`src/rtl/player_cmd_arbiter_pkg.sv`:
```
// player_cmd_arbiter_pkg: command codes, key bit positions and player ids shared by the arbiter
package player_cmd_arbiter_pkg;

    localparam logic [2:0] CMD_NONE   = 3'd0;
    localparam logic [2:0] CMD_UP     = 3'd1;
    localparam logic [2:0] CMD_LEFT   = 3'd2;
    localparam logic [2:0] CMD_DOWN   = 3'd3;
    localparam logic [2:0] CMD_RIGHT  = 3'd4;
    localparam logic [2:0] CMD_ACTION = 3'd5;

    localparam int KEY_UP     = 4;
    localparam int KEY_LEFT   = 3;
    localparam int KEY_DOWN   = 2;
    localparam int KEY_RIGHT  = 1;
    localparam int KEY_ACTION = 0;

    localparam logic P1 = 1'b0;
    localparam logic P2 = 1'b1;

    // Highest-priority newly pressed key: action > up > down > left > right
    function automatic logic [2:0] press_code(input logic [4:0] np);
        return np[KEY_ACTION] ? CMD_ACTION :
               np[KEY_UP]     ? CMD_UP     :
               np[KEY_DOWN]   ? CMD_DOWN   :
               np[KEY_LEFT]   ? CMD_LEFT   :
               np[KEY_RIGHT]  ? CMD_RIGHT  : CMD_NONE;
    endfunction

    // Current level of the key that produces a given direction code
    function automatic logic key_of(input logic [4:0] keys, input logic [2:0] code);
        return code == CMD_UP    ? keys[KEY_UP]    :
               code == CMD_LEFT  ? keys[KEY_LEFT]  :
               code == CMD_DOWN  ? keys[KEY_DOWN]  :
               code == CMD_RIGHT ? keys[KEY_RIGHT] : 1'b0;
    endfunction

endpackage

```
`src/rtl/player_cmd_arbiter_queue.sv`:
```
// player_event_queue: per-player key sampling, press/repeat event generation and 2-deep command FIFO
module player_event_queue
    import player_cmd_arbiter_pkg::*;
#(
    parameter int REPEAT_DELAY  = 25000000,
    parameter int REPEAT_PERIOD = 5000000,
    parameter int CNT_W         = 25
) (
    input  logic       clk,
    input  logic       rst,
    input  logic [4:0] keys,
    input  logic       enable,
    input  logic       pop,
    output logic       empty,
    output logic [2:0] head,
    output logic       overflow
);

    logic [4:0]       s1, s2;
    logic [2:0]       trk, pcode, ev;
    logic [CNT_W-1:0] cnt;
    logic [2:0]       q0, q1;
    logic [1:0]       count, n;
    logic             held, rep, is_dir, ovf;

    // Select this cycle's event: a new press beats a repeat expiry
    always_comb begin
        pcode  = press_code(s1 & ~s2);
        held   = key_of(s1, trk);
        rep    = held && cnt == '0;
        is_dir = pcode != CMD_NONE && pcode != CMD_ACTION;
        ev     = pcode != CMD_NONE ? pcode : rep ? trk : CMD_NONE;
        n      = count - {1'b0, pop};
    end

    // Input sampling and repeat tracking of the last pressed direction
    always_ff @(posedge clk) begin
        if (!rst) begin
            s1  <= '0;
            s2  <= '0;
            trk <= CMD_NONE;
            cnt <= '0;
        end else begin
            s1 <= keys;
            s2 <= s1;
            if (!enable) begin
                trk <= CMD_NONE;
            end else if (is_dir) begin
                trk <= pcode;
                cnt <= CNT_W'(REPEAT_DELAY - 1);
            end else if (!held) begin
                trk <= CMD_NONE;
            end else begin
                cnt <= rep ? CNT_W'(REPEAT_PERIOD - 1) : cnt - CNT_W'(1);
            end
        end
    end

    // Two-entry FIFO; a pop frees a slot for a same-cycle push, pause flushes it
    always_ff @(posedge clk) begin
        if (!rst) begin
            count <= '0;
            q0    <= CMD_NONE;
            q1    <= CMD_NONE;
            ovf   <= 1'b0;
        end else if (!enable) begin
            count <= '0;
        end else begin
            if (pop) q0 <= q1;
            if (ev == CMD_NONE) begin
                count <= n;
            end else if (n == 2'd2) begin
                ovf <= 1'b1;
            end else begin
                count <= n + 2'd1;
                if (n == 2'd0) q0 <= ev;
                else q1 <= ev;
            end
        end
    end

    assign empty    = count == 2'd0;
    assign head     = q0;
    assign overflow = ovf;

endmodule

```
`src/rtl/player_cmd_arbiter.sv`:
```
// player_cmd_arbiter: round-robin merge of both players' command queues onto one valid/ready port
module player_cmd_arbiter
    import player_cmd_arbiter_pkg::*;
#(
    parameter int REPEAT_DELAY  = 25000000,
    parameter int REPEAT_PERIOD = 5000000,
    parameter int CNT_W         = 25
) (
    input  logic       clk,
    input  logic       rst,
    input  logic [4:0] p1_input,
    input  logic [4:0] p2_input,
    input  logic       enable,
    output logic       cmd_valid,
    output logic       cmd_player,
    output logic [2:0] cmd_code,
    input  logic       cmd_ready,
    output logic       p1_overflow,
    output logic       p2_overflow
);

    logic       e1, e2, pop1, pop2, ptr, load, any, grant;
    logic [2:0] h1, h2;

    player_event_queue #(
        .REPEAT_DELAY (REPEAT_DELAY),
        .REPEAT_PERIOD(REPEAT_PERIOD),
        .CNT_W        (CNT_W)
    ) u_p1 (
        .clk     (clk),
        .rst     (rst),
        .keys    (p1_input),
        .enable  (enable),
        .pop     (pop1),
        .empty   (e1),
        .head    (h1),
        .overflow(p1_overflow)
    );

    player_event_queue #(
        .REPEAT_DELAY (REPEAT_DELAY),
        .REPEAT_PERIOD(REPEAT_PERIOD),
        .CNT_W        (CNT_W)
    ) u_p2 (
        .clk     (clk),
        .rst     (rst),
        .keys    (p2_input),
        .enable  (enable),
        .pop     (pop2),
        .empty   (e2),
        .head    (h2),
        .overflow(p2_overflow)
    );

    // Grant the favoured player when both wait, otherwise whoever has a head
    always_comb begin
        load  = !cmd_valid || cmd_ready;
        any   = !e1 || !e2;
        grant = (!e1 && !e2) ? ptr : (e1 ? P2 : P1);
        pop1  = load && any && grant == P1;
        pop2  = load && any && grant == P2;
    end

    // Output register refills only when empty or being accepted, so it never drops a command
    always_ff @(posedge clk) begin
        if (!rst) begin
            cmd_valid  <= 1'b0;
            cmd_player <= P1;
            cmd_code   <= CMD_NONE;
            ptr        <= P1;
        end else if (load) begin
            cmd_valid <= any;
            if (any) begin
                cmd_player <= grant;
                cmd_code   <= grant == P2 ? h2 : h1;
                ptr        <= ~grant;
            end
        end
    end

endmodule

```
`config.mk`:
```
export PLATFORM = ihp-sg13g2
export DESIGN_NAME = player_cmd_arbiter
export DESIGN_NICKNAME = d
export VERILOG_FILES = /design/src/rtl/player_cmd_arbiter_pkg.sv /design/src/rtl/player_cmd_arbiter_queue.sv /design/src/rtl/player_cmd_arbiter.sv
export SDC_FILE = /design/constraint.sdc
export NUM_CORES = 1
export LEC_CHECK = 0
export BUFFER_PORTS_ARGS = -buffer_cell sg13g2_buf_2
export CAP_MARGIN = 20
export CORE_MARGIN = 35
export CORE_UTILIZATION = 45
export CTS_BUF_LIST = sg13g2_buf_8
export DETAILED_ROUTE_END_ITERATION = 12
export GPL_ROUTABILITY_DRIVEN = 0
export PLACE_DENSITY = 0.65
export RECOVER_POWER = 50
export SYNTH_ARGS = -nofsm -noshare
export SYNTH_HDL_FRONTEND = slang
export SYNTH_SLANG_ARGS = --single-unit
```
`constraint.sdc`:
```
create_clock -name clk -period 1.81 [get_ports clk]
set_input_delay 0.4525 -clock clk [delete_from_list [all_inputs] [get_ports clk]]
set_output_delay 0.4525 -clock clk [all_outputs]
set_load 0.005 [all_outputs]
```
==> metrics.txt, run 1 <==
drt total wl approximately 17 mm; Hold Path End u_p2.s2[0]$_SDFF_PN0_; Clock Skew a little under 4 ps; Hold WC Path Type reg2reg; pre-CTS setup slack around 54 ps; fin util between 50% and 60%; largest net degree at the start of global routing 17; Final nets ~780; status complete, but fails checks; Detail Placement HPWL about 13 mm; synthesis-to-finish area growth 13.4%; die height between 200 and 250 um; hold path depth 1; DR vias around 4600; max-fanout violation count 1; Top FF cell, synth dfrbpq_1; worst hold start u_p2.s1[0]$_SDFF_PN0_; clk sinks 100; post-synthesis simple-gate area fraction roughly 26%; Tcrit/Tclk final between 90 and 100%; Num CTS Buffers 17; slowest library cell on the worst path nor4_1; Max Clk Rate a little under 0.6 GHz; # Taps 0; R2R Path Start u_p2.cnt[0]$_SDFFE_PN0P_; final setup fails 0; XOR/XNOR Fraction of Synth Area between 1.5 and 2%; cell breakdown of the critical path nor4_1 -> nand2_1 -> a21oi_1 -> nand4_1 -> buf_2 -> nor4_1 -> nand3b_1 -> a21oi_1; clock latency on the worst-skew pair 230 ps; Initial Utilization a little under half; core area approximately 21000 um2; TNS Setup 0 ps; hold_ws between 200 and 300 ps; top cells by count, synth dfrbpq_1, a21oi_1, o21ai_1; crit path from u_p2.cnt[0]$_SDFFE_PN0P_; finished layout cell area roughly 11000 um2; CTS clk-pin slew, worst paths approximately 30 ps; H-tree levels 4; relative slew slack a little over four fifths; post-synth cell types 37; # Max-Cap Violations 0; R2R Path End u_p2.cnt[23]$_SDFFE_PN0P_; # IOs 21; drt first pass iters 4; Via-to-Cell Ratio 6.00; fin cells a little under 800; initial antenna violation count 0; Residual DRC 0; cell area after synthesis ~10000 um2; area share of the largest cell type after synthesis 49.7%; post-synth top area cell dfrbpq_1; crit path kind reg2reg; ANT cells 0; syn_area_per_cell around 16 um2; Hold Vio Cnt, Final 0; port bufs 20; first-pass GRT wire length approximately 28 mm; worst-margin pin slew between 300 and 400 ps; Syn Inst Count approximately 630; vias in the first global route between 4000 and 5000; num rows 38; fin crit period about 1700 ps; total grt overflow 0; Max stage delay on crit path 290 ps; overall power between 4 and 5 mW; Total GRT Usage ~4.8%; area fraction in compound gates after synthesis between 10% and 20%; Worst VDD drop slightly below 9000 uV; Max FO, Critical Path 4; worst reg2reg setup slack around 130 ps; RSZ-0062 raised after global routing no; P_leak 671 nW; Startpoint Class flip-flop; Yosys reg bits 100; layout cell share with drive strength beyond 1 under 10%; placed instance count approximately 740; crit end category flip-flop; DR WL/cell about 22 um; cells taking the most area after synthesis dfrbpq_1, a21oi_1, o21ai_1; antenna viol nets, final 0; count leader, synth dfrbpq_1; Final Max Tran Viols 0; CP arrival between 1500 and 2000 ps; Worst Path Required around 1900 ps; worst path buffer plus inverter count 1; sequential fraction of the synthesis area 49.7%; DIE WIDTH 218 um; Post-DP Area about 11000 um2; CP delay by family, top simple AND/OR/NAND/NOR gates; PwrDens 442 nW/um2; Worst R2R Path Depth 8; final worst slack between 100 and 150 ps; failing checks max-fanout violations; mux cell area share after synthesis 0.736%; DIE AREA approximately 48000 um2; Iter 0 DRT Violations 307; Root Buffer Master buf_8; main combinational cell family by area after synthesis simple AND/OR/NAND/NOR gates; CTS Hold Bufs 0; Bufs on Longest Clock Path 2; synth warn 1; TritonCTS clock tree done
## layout by cell type, fill, tap and decap left out, types with 23 or more instances in the layout
cell type and n:
a21oi_1 69, and2_1 38, buf_1 50, dfrbpq_1 100, inv_1 33, nand2_1 38
nand2b_1 26, nor2_1 52, nor4_1 23, o21ai_1 58, tiehi 100
## kinds of logic after synthesis
logic type / after synthesis
AO/OA/AOI/OAI: 168
XOR/XNOR: 13
buffers and inverters: 66
flip-flops: 100
multiplexers: 4
other: 1
AND/OR/NAND/NOR: 274
## final cells by class
cell class              count  area (um2)
clock buffers              17         401
multi-input cells         459        4460
inverters                  21         114
fillers                  1228       10100
clock inverters            12        65.3
flip-flops and latches    100        4900
tie cells                 100         726
repair buffers             66         508
## routing by layer
layer | global-route usage [%] | share of wire, % | vias up | routed length (um)
Metal5 | 0 | 0 | - | 0
Metal4 | 0.0539 | 3.2 | 0 | 550
Metal3 | 7.64 | 42 | 104 | 7250
Metal2 | 12.1 | 55 | 2080 | 9360
Metal1 | - | - | 2463 | -
## worst max path at each step
stage | end | slack (ps) | cells past startpoint
2_1_floorplan | u_p1.head[2]$_SDFFE_PN0P_ | 260 | 9
6_report | u_p2.cnt[23]$_SDFFE_PN0P_ | 130 | 8
3_5_place_dp | u_p2.cnt[21]$_SDFFE_PN0P_ | 50 | 8
3_3_place_gp | u_p2.head[0]$_SDFFE_PN0P_ | 150 | 7
5_1_grt | u_p2.head[0]$_SDFFE_PN0P_ | 30 | 7
4_1_cts | u_p2.cnt[21]$_SDFFE_PN0P_ | 40 | 8
## state kept, by name, summed over array words and instances, names as in the netlist, 5 cells and up
register / count
u_p1.s2: 5
u_p2.cnt: 25
u_p1.s1: 5
u_p1.cnt: 25
u_p2.s1: 5
u_p2.s2: 5
## timing repair
| action | CTS | global route |
|---|---|---|
| endpoints found under the hold margin | 0 | 0 |
| gates resized for setup | 0 | 0 |
| setup buffers | 0 | 4 |
| setup endpoints to repair | 0 | 12 |
## power breakdown
part,total (mW),switching (mW),internal [mW]
Combinational,0.478,0.294,0.184
Clock,1.26,0.553,0.705
Sequential,3.20,0.0638,3.14
Note: power is estimated with default switching activity, not from simulation.
==> run 2: changes to the inputs <==
- CAP_MARGIN: 20 -> not set
- PLACE_DENSITY: 0.65 -> not set
- PLACE_DENSITY_LB_ADDON: not set -> 0.25
==> metrics.txt, run 2 (synthesis results as in run 1) <==
status complete, but fails checks (unchanged); failing checks max-fanout violations (unchanged); # Taps 0 (unchanged); Total GRT Usage 4.89% (was 4.83%); Max Clk Rate 0.594 GHz (was 0.596 GHz); Hold Vio Cnt, Final 0 (unchanged); CTS clk-pin slew, worst paths 30 ps (about the same); layout cell share with drive strength beyond 1 5.68% (was 6.06%); Via-to-Cell Ratio 6.09 (was 6.00); H-tree levels 4 (unchanged); sw frac 18.6% (was 18.4%); vias in the first global route 4608 (was 4601); ANT cells 0 (unchanged); Worst Path Required 1920 ps (about the same); Initial Utilization 46.4% (unchanged); port bufs 20 (unchanged); Bufs on Longest Clock Path 2 (unchanged); clock latency on the worst-skew pair 230 ps (about the same); num rows 38 (unchanged); Clk network pwr share 25.6% (was 25.5%); # Post-CTS Setup Buffers 0 (unchanged); most frequent cells in the layout dfrbpq_1, tiehi, a21oi_1 (unchanged); sequential share of power 64.7% (was 64.8%); worst path buffer plus inverter count 2 (was 1); finished layout cell area 11200 um2 (about the same); Detail Placement HPWL 13.5 mm (was 13.2 mm); final worst slack 126 ps (was 131 ps); total grt overflow 0 (unchanged); synthesis-to-finish area growth 13.4% (about the same); combinational share of power 9.7% (about the same); Root Buffer Master buf_8 (unchanged); Max stage delay on crit path 310 ps (was 290 ps); cts repair resizes 0 (unchanged); CP delay by family, top simple AND/OR/NAND/NOR gates (unchanged); drt first pass iters 5 (was 4); max-fanout violation count 1 (unchanged); Max FO, Critical Path 7 (was 4); CP dominant cell by count buf_1; DRT Metal2 WL 9.65 mm (was 9.36 mm); Final nets 779 (unchanged); Tcrit/Tclk final 93.0% (was 92.7%); drt total wl 17.3 mm (was 17.2 mm); top routing layer in use Metal5 (was Metal4); top flop regs u_p1.cnt: 25 flops, u_p2.cnt: 25 flops (unchanged); DR vias 4720 (was 4647); cell breakdown of the critical path nor4_1 -> nand2_1 -> nor3_2 -> buf_1 -> buf_1 -> or4_1 -> nor2_1 -> o21ai_1 -> a21oi_1 (was nor4_1 -> nand2_1 -> a21oi_1 -> nand4_1 -> buf_2 -> nor4_1 -> nand3b_1 -> a21oi_1); DR WL/cell 22.3 um (was 22.1 um); Worst VDD drop 6540 uV (was 8930 uV); fin crit period 1680 ps (about the same); Post-DP Area 10700 um2 (about the same); first-pass GRT wire length 28.2 mm (was 27.8 mm); Int Power 4.02 mW (was 4.03 mW); # IOs 21 (unchanged); PwrDens 442 nW/um2 (about the same); die height 218 um (unchanged); crit path kind reg2reg (unchanged); pre-CTS setup slack 98.6 ps (was 53.9 ps); crit end category flip-flop (unchanged); # Max-Cap Violations 0 (unchanged); CP arrival 1790 ps (about the same); final setup fails 0 (unchanged); TritonCTS clock tree done (unchanged); P_sw 0.921 mW (was 0.910 mW); relative slew slack 84.6% (about the same); largest net degree at the start of global routing 17 (unchanged); slowest library cell on the worst path nor4_1 (unchanged); CTS Hold Bufs 0 (unchanged); core area 21200 um2 (unchanged); Hold WC Path Type reg2reg (unchanged); initial antenna violation count 0 (unchanged); Num CTS Buffers 17 (unchanged); DR WL Metal4 624 um (was 550 um); antenna viol nets, final 0 (unchanged); Iter 0 DRT Violations 277 (was 307); P_leak 672 nW (was 671 nW); worst-margin pin slew 385 ps (about the same); Metal3 Wirelength 7.01 mm (was 7.25 mm); DIE WIDTH 218 um (unchanged); clk sinks 100 (unchanged); Clock Skew 3.21 ps (was 3.97 ps); Startpoint Class flip-flop (unchanged); Final Max Tran Viols 0 (unchanged); Residual DRC 0 (unchanged); DIE AREA 47500 um2 (unchanged)
## run 2: layer usage
| layer | global-route usage (%) | vias to the layer above |
|---|---|---|
| Metal1 | - | 2464 |
| Metal2 | 12.8 | 2122 |
| Metal3 | 7.31 | 132 |
| Metal4 | 0 | 2 |
| Metal5 | 0 | - |
## run 2: path summary, 6_finish.rpt
kind | from | endpoint | slack [ps] | depth (start not counted)
max | u_p2.cnt[17]$_SDFFE_PN0P_ | u_p2.cnt[15]$_SDFFE_PN0P_ | 130 | 9
min reg2reg | u_p2.s1[0]$_SDFF_PN0_ | u_p2.s2[0]$_SDFF_PN0_ | 280 | 1
max reg2reg | u_p2.cnt[17]$_SDFFE_PN0P_ | u_p2.cnt[15]$_SDFFE_PN0P_ | 130 | 9
min | u_p2.s1[0]$_SDFF_PN0_ | u_p2.s2[0]$_SDFF_PN0_ | 280 | 1
## run 2: layout make-up
type,count,area (um2)
Multi-Input combinational cell,459,4460
Timing Repair Buffer,66,513
Sequential cell,100,4900
Inverter,21,114
Clock buffer,17,401
Clock inverter,12,65.3
Tie cell,100,726
Fill cell,1220,10100
## run 2: power groups by stage
stage          Combinational, mW  Sequential [mW]  Clock [mW]
3_3_place_gp               0.459             3.23           0
5_1_grt                    0.537             3.21        1.38
4_1_cts                    0.474             3.20        1.30
3_5_place_dp               0.470             3.23           0
6_report                   0.478             3.20        1.27
2_1_floorplan              0.378             3.21           0
## run 2: through the flow
| step | power, mW | util (%) | cells | hold WS (ps) | TNS (ps) |
|---|---|---|---|---|---|
| after global placement | 3.68 | 50.4 | 742 | 275 | 0 |
| after detailed placement | 3.70 | 50.4 | 742 | 275 | 0 |
| after global routing | 5.13 | 52.6 | 775 | 298 | -3.60 |
| after floorplan | 3.58 | - | 725 | 263 | 0 |
| after CTS | 4.98 | 52.6 | 771 | 284 | 0 |
| final | 4.94 | 52.6 | 775 | 282 | 0 |
==> run 3: changes to the inputs <==
- CORE_UTILIZATION: 45 -> 40
- GPL_TIMING_DRIVEN: not set -> 0
==> metrics.txt, run 3 (synthesis results as in run 1) <==
slowest library cell on the worst path dfrbpq_1 (was nor4_1); Hold Path End u_p2.s2[0]$_SDFF_PN0_ (unchanged); vias in the first global route 4668 (was 4608); CP arrival 1790 ps (about the same); DR vias 4790 (was 4720); DR WL/cell 23.6 um (was 22.3 um); CTS Hold Bufs 0 (unchanged); clock latency on the worst-skew pair 240 ps (was 230 ps); Final Max Tran Viols 0 (unchanged); # Taps 0 (unchanged); worst reg2reg setup slack 130 ps (about the same); largest net degree at the start of global routing 17 (unchanged); CTS clk-pin slew, worst paths 40 ps (was 30 ps); Detail Placement HPWL 14.5 mm (was 13.5 mm); antenna viol nets, final 0 (unchanged); PwrDens 433 nW/um2 (was 442 nW/um2); num rows 40 (was 38); worst path buffer plus inverter count 3 (was 2); Residual DRC 0 (unchanged); Hold WC Path Type reg2reg (unchanged); ANT cells 0 (unchanged); FF/Latch Area 4900 um2 (unchanged); Hold Vio Cnt, Final 0 (unchanged); Final nets 815 (was 779); Max FO, Critical Path 8 (was 7); Startpoint Class flip-flop (unchanged); max-fanout violation count 1 (unchanged); failing checks max-fanout violations (unchanged); worst-margin pin slew 346 ps (was 385 ps); worst hold start u_p2.s1[0]$_SDFF_PN0_ (unchanged); CP delay by family, top simple AND/OR/NAND/NOR gates (unchanged); Via-to-Cell Ratio 5.91 (was 6.09); DIE WIDTH 227 um (was 218 um); total grt overflow 0 (unchanged); H-tree levels 4 (unchanged); crit end category flip-flop (unchanged); initial antenna violation count 0 (unchanged); first-pass GRT wire length 30.3 mm (was 28.2 mm); Bufs on Longest Clock Path 2 (unchanged); Total GRT Usage 4.96% (was 4.89%); RSZ-0062 raised after global routing no; # fillers 1393 (was 1220); DIE AREA 51500 um2 (was 47500 um2); top flop regs u_p1.cnt: 25 flops, u_p2.cnt: 25 flops (unchanged); R2R Path End u_p2.count[0]$_SDFFE_PN0P_ (was u_p2.cnt[15]$_SDFFE_PN0P_); relative slew slack 86.2% (was 84.6%); drt first pass iters 4 (was 5); R2R Path Start u_p2.cnt[8]$_SDFFE_PN0P_ (was u_p2.cnt[17]$_SDFFE_PN0P_); Max stage delay on crit path 220 ps (was 310 ps); drt total wl 19.1 mm (was 17.3 mm); Tcrit/Tclk final 92.8% (was 93.0%); Iter 0 DRT Violations 180 (was 277); P_leak 801 nW (was 672 nW); # IOs 21 (unchanged); fin crit period 1680 ps (about the same); Worst R2R Path Depth 10 (was 9); most frequent cells in the layout dfrbpq_1, tiehi, buf_1 (was dfrbpq_1, tiehi, a21oi_1); Worst VDD drop 6590 uV (was 6540 uV); Multi-input gate area 4560 um2 (was 4460 um2); Clock Skew 7.06 ps (was 3.21 ps); die height 227 um (was 218 um); Num CTS Buffers 17 (unchanged); Worst Path Required 1920 ps (about the same); Max Clk Rate 0.595 GHz (was 0.594 GHz); hold_ws 284 ps (was 282 ps); status complete, but fails checks (unchanged); hold path depth 1 (unchanged); crit path kind reg2reg (unchanged); Initial Utilization 41.7% (was 46.4%); core area 23700 um2 (was 21200 um2); TNS Setup 0 ps (unchanged); TritonCTS clock tree done (unchanged); synthesis-to-finish area growth 17.6% (was 13.4%); # Max-Cap Violations 0 (unchanged); port bufs 19 (was 20); Root Buffer Master buf_8 (unchanged); cell breakdown of the critical path nor4_2 -> nand3_1 -> nor3_2 -> buf_2 -> buf_2 -> a21oi_2 -> buf_1 -> mux2_1 -> mux2_1 -> nor2_1 (was nor4_1 -> nand2_1 -> nor3_2 -> buf_1 -> buf_1 -> or4_1 -> nor2_1 -> o21ai_1 -> a21oi_1); layout cell share with drive strength beyond 1 8.01% (was 5.68%); final setup fails 0 (unchanged); clk sinks 100 (unchanged)
==> run 3: changes by cell type in the layout (fill, tap and decap cells not counted), sizes merged <==
cell,delta
buf,+36
==> run 3: power by group <==
part / total (mW) / internal, mW / switching [mW]
combinational: 0.537 / 0.214 / 0.323
clock: 1.28 / 0.705 / 0.579
sequential: 3.20 / 3.14 / 0.0613
total: 5.02 / 4.06 / 0.963
==> run 3: cell type report <==
class | count | share of cell area, %
Timing Repair Buffer | 57 | 3.88
Tie cell | 100 | 6.26
Clock inverter | 12 | 0.564
Buffer | 45 | 3.24
Sequential cell | 100 | 42.3
Inverter | 21 | 0.986
Multi-Input combinational cell | 459 | 39.3
Clock buffer | 17 | 3.46
==> run 3: timing repair <==
| item | in CTS | in global routing |
|---|---|---|
| endpoints found under the setup margin | 12 | 32 |
| pin swaps | 3 | 9 |
| setup buffers | 3 | 8 |
| resized for setup | 10 | 7 |
==> run 3: worst max path at each step <==
stage | cells after the start | start | end | slack [ps]
after floorplan | 9 | u_p1.cnt[0]$_SDFFE_PN0P_ | u_p1.head[2]$_SDFFE_PN0P_ | 260
after global placement | 8 | u_p2.cnt[17]$_SDFFE_PN0P_ | u_p2.head[0]$_SDFFE_PN0P_ | -30
after detailed placement | 9 | u_p2.cnt[17]$_SDFFE_PN0P_ | u_p2.head[0]$_SDFFE_PN0P_ | -240
after CTS | 9 | u_p2.cnt[8]$_SDFFE_PN0P_ | u_p2.head[0]$_SDFFE_PN0P_ | 0.6
after global routing | 9 | u_p2.cnt[8]$_SDFFE_PN0P_ | u_p2.head[0]$_SDFFE_PN0P_ | 8
final | 10 | u_p2.cnt[8]$_SDFFE_PN0P_ | u_p2.count[0]$_SDFFE_PN0P_ | 130
==> run 3: per-layer routing <==
metal / up-vias / share of wire [%] / wire length [um] / GRT usage, %
Metal4: 0 / 2.8 / 528 / 0
Metal1: 2530 / - / - / -
Metal5: - / 0 / 0 / 0
Metal3: 109 / 43 / 8220 / 7.94
Metal2: 2151 / 54 / 10400 / 12.4
==> run 3: metrics by stage <==
stage | instance area [um2] | cells | util (%) | total power, mW | setup WS [ps]
final | 11600 | 811 | 49.0 | 5.02 | 129
after CTS | 11500 | 803 | 48.7 | 5.03 | 0.606
after global routing | 11600 | 811 | 49.0 | 5.19 | 7.95
after global placement | 10700 | 744 | 45.4 | 3.70 | -32.3
after floorplan | 10600 | 725 | - | 3.58 | 263
after detailed placement | 10900 | 771 | 46.3 | 3.73 | -239
